### src/rtl/fwd_pkg.sv
// fwd_pkg: forwarding select codes, shadow-stage records and forwarding priority helper
package fwd_pkg;
  localparam int ADDR_W = 5;
  localparam logic [ADDR_W-1:0] REG_ZERO = '0;
  typedef enum logic [1:0] {FWD_REG = 2'b00, FWD_WB = 2'b01, FWD_MEM = 2'b10} fwd_sel_e;
  typedef struct packed {
    logic [ADDR_W-1:0] rs;
    logic [ADDR_W-1:0] rt;
    logic [ADDR_W-1:0] rd;
    logic we;
    logic mr;
  } ex_stage_t;
  typedef struct packed {
    logic [ADDR_W-1:0] rd;
    logic we;
    logic mr;
  } mem_stage_t;
  typedef struct packed {
    logic [ADDR_W-1:0] rd;
    logic we;
  } wb_stage_t;
  function automatic fwd_sel_e fwd_sel(input mem_stage_t m, input wb_stage_t w, input logic [ADDR_W-1:0] r);
    return (m.we && m.rd != REG_ZERO && m.rd == r) ? FWD_MEM :
           (w.we && w.rd != REG_ZERO && w.rd == r) ? FWD_WB : FWD_REG;
  endfunction
endpackage

### src/rtl/fwd_stage_reg.sv
// fwd_stage_reg: shadow pipeline stage register with hold, bubble insert and sync reset
module fwd_stage_reg #(
  parameter int W = 8
) (
  input  logic         clk,
  input  logic         rst,
  input  logic         hold,
  input  logic         bubble,
  input  logic [W-1:0] d,
  output logic [W-1:0] q
);
  always_ff @(posedge clk) q <= rst ? '0 : hold ? q : bubble ? '0 : d;
endmodule

### src/rtl/fwd_hazard_unit.sv
// fwd_hazard_unit: EX forwarding selects and load-use stall; FWD_PERF_CNT_EN adds saturating stall/forward counters
module fwd_hazard_unit
  import fwd_pkg::*;
#(
  parameter int REG_ADDR_W = ADDR_W
`ifdef FWD_PERF_CNT_EN
  , parameter int CNT_W = 32
`endif
) (
  input  logic                  clock__i,
  input  logic                  reset__i,
  input  logic [REG_ADDR_W-1:0] idRs__i,
  input  logic [REG_ADDR_W-1:0] idRt__i,
  input  logic [REG_ADDR_W-1:0] idRd__i,
  input  logic                  idRegWrite__i,
  input  logic                  idMemRead__i,
  input  logic                  flush__i,
  input  logic                  freeze__i,
  output logic [1:0]            fwdSelA__o,
  output logic [1:0]            fwdSelB__o,
  output logic                  stall__o
`ifdef FWD_PERF_CNT_EN
  , output logic [CNT_W-1:0]    stallCnt__o
  , output logic [CNT_W-1:0]    fwdCnt__o
`endif
);
  ex_stage_t ex_d, ex_q;
  mem_stage_t mem_d, mem_q;
  wb_stage_t wb_d, wb_q;
  assign ex_d = '{rs: idRs__i, rt: idRt__i, rd: idRd__i, we: idRegWrite__i, mr: idMemRead__i};
  assign mem_d = '{rd: ex_q.rd, we: ex_q.we, mr: ex_q.mr};
  assign wb_d = '{rd: mem_q.rd, we: mem_q.we};
  assign stall__o = ex_q.mr && ex_q.rd != REG_ZERO && (ex_q.rd == idRs__i || ex_q.rd == idRt__i) && !flush__i;
  assign fwdSelA__o = fwd_sel(mem_q, wb_q, ex_q.rs);
  assign fwdSelB__o = fwd_sel(mem_q, wb_q, ex_q.rt);
  fwd_stage_reg #(.W($bits(ex_stage_t))) u_ex (
    .clk(clock__i), .rst(reset__i), .hold(freeze__i), .bubble(stall__o || flush__i), .d(ex_d), .q(ex_q)
  );
  fwd_stage_reg #(.W($bits(mem_stage_t))) u_mem (
    .clk(clock__i), .rst(reset__i), .hold(freeze__i), .bubble(1'b0), .d(mem_d), .q(mem_q)
  );
  fwd_stage_reg #(.W($bits(wb_stage_t))) u_wb (
    .clk(clock__i), .rst(reset__i), .hold(freeze__i), .bubble(1'b0), .d(wb_d), .q(wb_q)
  );
`ifdef FWD_PERF_CNT_EN
  always_ff @(posedge clock__i) begin
    if (reset__i) begin
      stallCnt__o <= '0;
      fwdCnt__o <= '0;
    end else if (!freeze__i) begin
      if (stall__o && !(&stallCnt__o)) stallCnt__o <= stallCnt__o + 1'b1;
      if ((|fwdSelA__o || |fwdSelB__o) && !(&fwdCnt__o)) fwdCnt__o <= fwdCnt__o + 1'b1;
    end
  end
`endif
endmodule

### config.mk
export PLATFORM = ihp-sg13g2
export DESIGN_NAME = fwd_hazard_unit
export DESIGN_NICKNAME = d
export VERILOG_FILES = /design/src/rtl/fwd_pkg.sv /design/src/rtl/fwd_stage_reg.sv /design/src/rtl/fwd_hazard_unit.sv
export SDC_FILE = /design/constraint.sdc
export NUM_CORES = 1
export LEC_CHECK = 0
export BUFFER_PORTS_ARGS = -buffer_cell sg13g2_buf_1
export CAP_MARGIN = 20
export CORE_UTILIZATION = 62
export DETAILED_ROUTE_END_ITERATION = 8
export PLACE_DENSITY = 0.85
export SYNTH_ARGS = -nofsm -noshare
export SYNTH_HDL_FRONTEND = slang
export SYNTH_SLANG_ARGS = --single-unit
### constraint.sdc
create_clock -name clock__i -period 3.15 [get_ports clock__i]
set_input_delay 0.945 -clock clock__i [delete_from_list [all_inputs] [get_ports clock__i]]
set_output_delay 0.945 -clock clock__i [all_outputs]
set_load 0.02 [all_outputs]
# Yosys cells after proc, flatten, opt, wreduce, memory -nomap -nowiden
# Index checks and enable logic that the tools add are counted.
# totals
rom_bits	0
ff_bits	30
ram_bits	0
elab_cells	29
n_memories	0
inputBits	21
output_inout_bits	5
latch_bits	0
# op_classes
order_cmp	0
addsub	0
n_shift	0
n_bitwise	0
n_reduce_logical	15
multipliers	0
eq_ne	6
n_div	0
muxes	5
# ops
operator	n
$eq 5x5->1	6
$mux 17	1
$reduce_bool 5->1	3
$logic_and 1x1->1	9
$mux 2	2
$logic_or 1x1->1	2
$mux 1	2
$logic_not 1->1	1

# Depth between registers and ports, before layout
# Gate-level depths: netlist of run 1.
# depth
word_depth	6
depth_mapped	6
mapped_depth_nobuf	4

# Cells and area by module
# Synthesis of run 1 repeated with hierarchy kept, for this count alone.
# unflattened
cells_unflattened	192
area_unflattened_um2	3316.7
# modules_own_cells
module	n_inst	seq_area_each_um2	area_per_inst_um2	cells_per_inst
fwd_stage_reg at u_ex	1	832.8	1495.1	78
fwd_hazard_unit	1	0.0	693.1	53
fwd_stage_reg at u_mem	1	342.9	607.8	33
fwd_stage_reg at u_wb	1	293.9	520.7	28

# Worst setup path after synthesis of run 1
# Ideal clock, no wire load.
# synth_path
path_kind	input -> output
startpoint	input port idRs__i[1]
endpoint	output port stall__o
slack_ns	0.526
path_buffers	2
arrival_ns	1.679
stages	6
path_cell_list	xor2_1 nor3_1 a22oi_1 buf_2 buf_2 nor3_1
# synth_between
elab_chain_cells	4
# synth_rtl
element	line	text
start, declared	fwd_hazard_unit.sv:12	input logic [REG_ADDR_W-1:0] idRs__i,
$eq 5x5->1	fwd_hazard_unit.sv:33	assign stall__o = ex_q.mr && ex_q.rd != REG_ZERO && (ex_q.rd == idRs__i || ex_q.rd == idRt__i) && !flush__i;
$logic_or 1x1->1	fwd_hazard_unit.sv:33	
$logic_and 1x1->1 (2 in a row)	fwd_hazard_unit.sv:33	
end, declared	fwd_hazard_unit.sv:21	output logic stall__o
# No other way between the ends.

# Worst setup path after layout of run 1
# Ends and elaborated chain as after synthesis.

==> results of run 1 <==
==> cells by family (layout without fill, tap and decap cells) <==
logic type	after synthesis	after routing	synth area share [%]
flip-flops	29	29	43.3
other	1	29	0.221
XOR/XNOR	30	30	13.3
AND/OR/NAND/NOR	76	76	21.6
AO/OA/AOI/OAI	50	50	17.7
buffers and inverters	10	50	3.87
==> report_power, final <==
| part | internal [mW] | total (mW) | switching [mW] |
|---|---|---|---|
| combinational | 0.0408 | 0.0797 | 0.0389 |
| sequential | 0.523 | 0.539 | 0.0165 |
| clock | 0.107 | 0.197 | 0.0899 |
| total | 0.671 | 0.816 | 0.145 |
==> critical path, cell delays in order <==
cell and delay, ns:
buf_1 0.07, xor2_1 0.10, nor3_1 0.12, a22oi_1 0.21, nor3_1 0.13, buf_1 0.15
==> registers in the layout, summed over array words and instances (netlist names) <==
signal   count
u_ex.q      17
u_mem.q      6
u_wb.q       6
==> cell usage in the layout (no fill, tap or decap), types with 4 or more instances in the layout <==
cell | synthesis | final
buf_1 | 4 | 38
xor2_1 | 24 | 24
tiehi | 1 | 29
nand2b_1 | 12 | 12
a21oi_1 | 12 | 12
nor4_1 | 4 | 4
nand2_1 | 12 | 12
and2_1 | 34 | 34
buf_4 | 0 | 9
a21o_1 | 34 | 34
dfrbpq_1 | 29 | 29
xnor2_1 | 6 | 6
or4_1 | 5 | 5
==> through the flow <==
step	total power, mW	setup WS (ns)
floorplan	0.601	0.526
global placement	0.618	0.501
detailed placement	0.622	0.468
CTS	0.819	0.468
global route	0.849	0.412
finish	0.816	0.473
==> per-layer routing <==
| metal | vias up | wire [um] |
|---|---|---|
| Metal2 | 650 | 3230 |
| Metal5 | - | 0 |
| Metal3 | 43 | 2400 |
| Metal4 | 0 | 227 |
| Metal1 | 794 | - |
==> layout make-up <==
class,instances,share of cell area [%]
clock inverters,3,0.432
multi-input cells,156,45.6
clock buffers,9,3.46
repair buffers,38,7.30
flip-flops and latches,29,37.6
tie cells,29,5.57
==> final timing paths <==
path,start,endpoint,slack (ns),depth (start not counted)
worst max-delay path,idRs__i[1],stall__o,0.47,6
worst min-delay path,u_wb.q[0],u_wb.q[0],0.31,2
worst max register to register,u_ex.q[3],u_ex.q[13],1.84,5
worst min register to register,u_wb.q[0],u_wb.q[0],0.31,2
==> metrics.cfg, run 1 <==
[pwr]
power_density_mw_per_mm2=216
vdd_ir_drop_max_mv=2.06
leakagePower_nw=88.2

[timing]
final.setup.tns_ns=0
max_freq_ghz=0.374
post-route-min-period_ns=2.68
rsz0062_at_grt=no
setup_viol=0
whs_ns=0.306
slew_viol_final=0
finalHoldViolCount=0
fanout_violations=0
clock_skew_ns=0.00456
tightest_slew_ns=0.323
timing.final.crit_share_pct=85.0
slew_headroom_pct=87.1

[global_routing]
grt_use_metal4_pct=0.212
global_route.usage.metal2_pct=20.7
antenna_found_initial=0
grtUsageTotal_pct=7.74
grt.overflow.total=0
grt-busiest-layer=Metal2
grt_max_degree=9
use_metal3_pct=11.2
grt_pass1_vias=1569
grt_first_pass_wirelength_um=9650

[layout]
final_nets=284
multi_input_area_mm2=0.00172
utilization_pct=77.1
fillers=221
fin_cells=264
diodes=0
layout-drive-gt1-share_pct=4.17
area_delta_synth_final_pct=15.2
ff_latch_area_mm2=0.00142
design_area_mm2=0.00378

[clocking]
cts_resized=0
cts_buffers=9
cts_tree=done
cts_root_buf=buf_4
clk_pin_slew_ns=0.04
clock_sinks=29
max-clock-path-buffers=2
cts_hold_buf=0
worstSkewPairLatency_ns=0.21
cts-htree-levels=3
cts_setup_buffers=0

[place]
place_area_mm2=0.00363
dp.cells=252
place_congestion=0.472
port_buffers=25
post-dp-hpwl_um=4610

[drt]
vias=1487
drtIter0Drc=96
totalWireLength_um=5860
drt_first_pass_iters=4
drc=0
postRouteAntennaNets=0
routed_via_density=5.63
wl_per_cell_um=22.2

[logic_synthesis]
synth_seq_cells=29
yosysUniqueCellTypes=21
synth_warnings=1
syn_area_mm2=0.00328
ys_top_cells_by_count=a21o_1 (34), and2_1 (34), dfrbpq_1 (29)
synth_top_cell_by_area=dfrbpq_1
yosys-top-cells-area=dfrbpq_1 (43%), a21o_1 (13%), xor2_1 (11%), and2_1 (9.4%), a21oi_1 (3.3%)
synth_cells=196
synth_flop_cell=dfrbpq_1
yosysSeqAreaShare_pct=43.3
syn_area_per_cell_um2=16.7
synth_top_cell_area_share_pct=43.3

[die]
tap_cells=0
dieArea_mm2=0.0116
die_y_um=108
fp-row-count=18
core_mm2=0.00490
start_util_pct=66.9
num_io_pins=26
die_w_um=108

[hold_path]
hp-class=reg -> reg

[flow_run]
maxCapViolations=0

[critical_path]
worst_ep_arrival_time_ns=1.73
criticalPathCategory=in -> out
crit_required_ns=2.20
worst_setup_path_start_kind=primary input
crit_path_end_kind=output pin
crit_fanout=7

[outcome]
outcome=complete, no violations

Note: power is estimated with default switching activity, not from simulation.
==> run 2, diff against run 1 <==
- CORE_UTILIZATION: 62 -> 52
- PLACE_DENSITY: 0.85 -> 0.76
- clock period: 3.15 -> 2.26 ns (I/O delays scaled with it)
==> metrics.cfg, run 2 (synthesized netlist as in run 1, its figures left out) <==
[timing]
finalHoldViolCount=0  ; unchanged
fanout_violations=0  ; unchanged
rsz0062_at_grt=no
clock_skew_ns=0.00179  ; -0.00277 ns
slew_viol_final=0  ; unchanged
tightest_slew_ns=0.228  ; -0.0948 ns
slew_headroom_pct=90.9  ; +3.8 points
setup_viol=0  ; unchanged
final.setup.tns_ns=0  ; unchanged
timing.final.crit_share_pct=91.1
max_freq_ghz=0.486
setup_slack_ns=0.201  ; -0.271 ns
post-route-min-period_ns=2.06

[place]
place_ws_ns=0.209  ; -0.259 ns
place_congestion=0.481  ; +1.9%
dp.cells=252  ; unchanged
port_buffers=25  ; unchanged
post-dp-hpwl_um=4320  ; -6.2%
place_area_mm2=0.00363  ; unchanged

[die]
num_io_pins=26  ; unchanged
dieArea_mm2=0.0131  ; +13%
core_mm2=0.00595  ; +21%
tap_cells=0  ; unchanged
fp-row-count=20  ; +2
die_w_um=114  ; +6.2%
die_y_um=114  ; +6.2%
start_util_pct=55.1  ; -12 points

[layout]
final_nets=284  ; unchanged
area_delta_synth_final_pct=15.2  ; unchanged
design_area_mm2=0.00378  ; unchanged
reg_top3=u_ex.q: 17 flops, u_mem.q: 6 flops, u_wb.q: 6 flops
final_cell_mix=buf_1 (38), and2_1 (34), a21o_1 (34)
top_register=u_ex.q
ff_latch_area_mm2=0.00142  ; unchanged
diodes=0  ; unchanged
layout-drive-gt1-share_pct=4.17  ; unchanged
fillers=343  ; +55%
layout_commonest_cell=buf_1
multi_input_area_mm2=0.00172  ; unchanged
fin_cells=264  ; unchanged
largest_register_ffs=17  ; unchanged

[drt]
vias=1410  ; -5.2%
drt_first_pass_iters=4  ; unchanged
wl_metal4_um=99  ; -56%
drc=0  ; unchanged
metal2_length_um=3100  ; -3.9%
drtIter0Drc=42  ; -56%
routed_via_density=5.34  ; -5.2%
totalWireLength_um=5560  ; -5.1%
postRouteAntennaNets=0  ; unchanged
wl_per_cell_um=21.1  ; -5.1%
dr_wl_metal3_um=2350  ; -2.0%

[pwr]
vdd_ir_drop_max_mv=2.33  ; +13%
swShare_pct=17.7  ; -0.14 points
combPwrFrac_pct=9.4  ; -0.4 points
pwr-share-seq_pct=66.2  ; about the same
clkPwrFrac_pct=24.4  ; +0.3 points
power_density_mw_per_mm2=301  ; +39%
power_switching_mw=0.201  ; +38%
p_int_mw=0.935  ; +39%
leakagePower_nw=144  ; +64%

[critical_path]
cp_cell_sequence=buf_1 > xor2_1 > nor3_1 > a22oi_1 > nor3_1 > buf_1
crit_buf_inv=2  ; unchanged
crit_required_ns=1.58  ; -0.62 ns
crit_path_end_kind=output pin
cpPeakStageDelay_ns=0.14  ; -0.07 ns
criticalPathCategory=in -> out
critPathSlowestCell=a22oi_1
crit_family=simple AND/OR/NAND/NOR gates
crit_fanout=4  ; -3
worst_setup_path_start_kind=primary input
r2r_slack_ns=0.88  ; -0.96 ns
worst_ep_arrival_time_ns=1.38  ; -0.35 ns

[global_routing]
antenna_found_initial=0  ; unchanged
grt_pass1_vias=1530  ; -2.5%
grt_first_pass_wirelength_um=9200  ; -4.6%
grtUsageTotal_pct=6.53  ; -1.2 points
grt.overflow.total=0  ; unchanged
grt_max_degree=9  ; unchanged

[clocking]
cts_resized=0  ; unchanged
cts_hold_buf=0  ; unchanged
cts_setup_buffers=0  ; unchanged
clk_pin_slew_ns=0.04  ; about the same
max-clock-path-buffers=2  ; unchanged
cts_root_buf=buf_4
clock_sinks=29  ; unchanged
cts_tree=done
cts_buffers=9  ; unchanged
cts-htree-levels=3  ; unchanged
worstSkewPairLatency_ns=0.22  ; about the same

[hold_path]
hp-class=reg -> reg

[outcome]
outcome=complete, no violations

[flow_run]
maxCapViolations=0  ; unchanged

[run 2: cell counts in the layout (fill, tap and decap cells not counted)]
No cell type changed its count.
[run 2: final timing paths]
| kind | start | end | depth (start not counted) |
|---|---|---|---|
| min | u_wb.q[0] | u_wb.q[0] | 2 |
| min reg2reg | u_wb.q[0] | u_wb.q[0] | 2 |
| max | idRt__i[0] | stall__o | 6 |
| max reg2reg | u_ex.q[6] | u_ex.q[13] | 6 |
[run 2: through the flow]
stage | hold WS [ns] | power, mW | util [%]
CTS | 0.320 | 1.14 | 63.5
floorplan | 0.280 | 0.838 | -
global route | 0.342 | 1.19 | 63.5
detailed placement | 0.309 | 0.865 | 61.0
global placement | 0.297 | 0.863 | 61.0
finish | 0.315 | 1.14 | 63.5
[run 2: area by class of cell]
class	instances	area share, %
Clock inverter	3	0.432
Clock buffer	9	3.46
Sequential cell	29	37.6
Multi-Input combinational cell	156	45.6
Tie cell	29	5.57
Timing Repair Buffer	38	7.30
[run 2: power groups by stage]
stage	combinational [mW]	sequential [mW]	clock (mW)
floorplan	0.0871	0.751	0
global placement	0.104	0.759	0
detailed placement	0.106	0.759	0
CTS	0.106	0.752	0.286
global route	0.120	0.754	0.312
finish	0.107	0.751	0.277
[run 2: routing by layer]
metal,part of all wire [%],track usage [%],vias to the layer above
Metal2,56,16.9,603
Metal3,42,9.99,14
Metal4,1.8,0,0
Metal5,0,0,-
Metal1,-,-,793
[run 2: worst reg2reg max path, delay by kind of cell, from the launching register on]
| family | cells | stage delay [ns] |
|---|---|---|
| and+or+nand+nor | 1 | 0.23 |
| DFF | 1 | 0.24 |
| buffers and inverters | 2 | 0.40 |
| AOI/OAI and AO/OA | 3 | 0.39 |
==> run 3, diff against run 2 <==
- MAX_ROUTING_LAYER: default -> Metal4
==> metrics.cfg, run 3 (synthesized netlist as in run 1, its figures left out) <==
[drt]
metal2_length_um=3180  ; +2.4%
wl_per_cell_um=21.1  ; +0.20%
vias=1417  ; +0.50%
drtIter0Drc=64  ; +52%
drc=0  ; unchanged
drt_first_pass_iters=4  ; unchanged
routed_via_density=5.37  ; +0.50%
postRouteAntennaNets=0  ; unchanged
totalWireLength_um=5570  ; +0.20%
dr_wl_metal3_um=2350  ; -0.34%
wl_metal4_um=44  ; -56%

[clocking]
worstSkewPairLatency_ns=0.22  ; about the same
max-clock-path-buffers=2  ; unchanged
cts_hold_buf=0  ; unchanged
cts_tree=done
cts_resized=0  ; unchanged
cts_buffers=9  ; unchanged
clock_sinks=29  ; unchanged
cts_setup_buffers=0  ; unchanged
clk_pin_slew_ns=0.04  ; about the same
cts-htree-levels=3  ; unchanged
cts_root_buf=buf_4

[critical_path]
worst_setup_path_start_kind=primary input
crit_required_ns=1.58  ; about the same
crit_path_end_kind=output pin
crit_end=stall__o
reg2reg_to=u_ex.q[13]
worst_ep_arrival_time_ns=1.38  ; about the same
r2r_slack_ns=0.87  ; about the same
critPathLaunch=idRt__i[0]
criticalPathCategory=in -> out
r2r-start=u_ex.q[6]
r2r_cells=6  ; unchanged
crit_fanout=4  ; unchanged

[timing]
whs_ns=0.315  ; +0.0000370 ns
rsz0062_at_grt=no
final.setup.tns_ns=0  ; unchanged
tightest_slew_ns=0.229  ; +0.00115 ns
slew_headroom_pct=90.9  ; about the same
setup_viol=0  ; unchanged
fanout_violations=0  ; unchanged
slew_viol_final=0  ; unchanged
post-route-min-period_ns=2.06  ; +0.00302 ns
max_freq_ghz=0.485  ; -0.15%
clock_skew_ns=0.00160  ; -0.000194 ns
finalHoldViolCount=0  ; unchanged
timing.final.crit_share_pct=91.2  ; +0.13 points

[layout]
layout_commonest_cell=buf_1
design_area_mm2=0.00378  ; unchanged
reg_top3=u_ex.q: 17 flops, u_mem.q: 6 flops, u_wb.q: 6 flops
final_nets=284  ; unchanged
diodes=0  ; unchanged
layout-drive-gt1-share_pct=4.17  ; unchanged
top_register=u_ex.q
largest_register_ffs=17  ; unchanged
final_cell_mix=buf_1 (38), and2_1 (34), a21o_1 (34)
area_delta_synth_final_pct=15.2  ; unchanged

[pwr]
vdd_ir_drop_max_mv=2.33  ; about the same
power_density_mw_per_mm2=301  ; about the same
p_total_mw=1.14  ; about the same
leakagePower_nw=144  ; unchanged

[die]
die_y_um=114  ; unchanged
die_w_um=114  ; unchanged
core_mm2=0.00595  ; unchanged
dieArea_mm2=0.0131  ; unchanged
start_util_pct=55.1  ; unchanged
num_io_pins=26  ; unchanged
tap_cells=0  ; unchanged
fp-row-count=20  ; unchanged

[global_routing]
antenna_found_initial=0  ; unchanged
grt.overflow.total=0  ; unchanged
grtUsageTotal_pct=9.07  ; +2.5 points
grt_pass1_vias=1545  ; +0.98%
grt_max_degree=9  ; unchanged
grt_first_pass_wirelength_um=9220  ; +0.16%

[hold_path]
hp-class=reg -> reg

[place]
port_buffers=25  ; unchanged
place_area_mm2=0.00363  ; unchanged
post-dp-hpwl_um=4320  ; unchanged
place_congestion=0.594  ; +23%

[flow_run]
maxCapViolations=0  ; unchanged

[outcome]
outcome=complete, no violations

## run 3: cell counts in the layout (fill, tap and decap cells not counted)
Identical to the previous run, type by type.
## run 3: how the worst min path moves through the flow
stage                       to      start  slack (ns)  cells past startpoint
global route         u_wb.q[0]  u_wb.q[0]        0.34                      2
finish               u_wb.q[0]  u_wb.q[0]        0.31                      2
CTS                 u_mem.q[1]  u_ex.q[1]        0.32                      2
global placement    u_mem.q[1]  u_ex.q[1]        0.30                      2
floorplan            u_wb.q[0]  u_wb.q[0]        0.28                      2
detailed placement  u_mem.q[1]  u_ex.q[1]        0.31                      2
## run 3: layout make-up
cell class / instances / area (um^2)
flip-flops and latches: 29 / 1420
repair buffers: 38 / 276
multi-input cells: 156 / 1720
clock inverters: 3 / 16.3
fillers: 343 / 2170
tie cells: 29 / 210
clock buffers: 9 / 131
## run 3: stage by stage
stage	worst slack, ns	cells	utilization, %
global route	0.121	264	63.5
global placement	0.182	252	61.0
floorplan	0.170	224	-
finish	0.198	264	63.5
detailed placement	0.209	252	61.0
CTS	0.206	264	63.5
## run 3: worst max-delay path: stages
cell	delay (ns)
buf_1	0.07
xor2_1	0.10
nor3_1	0.12
a22oi_1	0.14
nor3_1	0.12
buf_1	0.14
## run 3: metal layers
metal / vias to the layer above / track usage, % / part of all wire, %
Metal1: 793 / - / -
Metal2: 613 / 17.0 / 57
Metal3: 11 / 9.94 / 42
Metal4: 0 / 0 / 0.79
Metal5: - / - / 0
## run 3: report_power, final
part           total [mW]  internal, mW  switching [mW]
registers           0.752         0.729          0.0231
logic               0.107        0.0567          0.0502
clock network       0.277         0.149           0.127
total                1.14         0.935           0.201
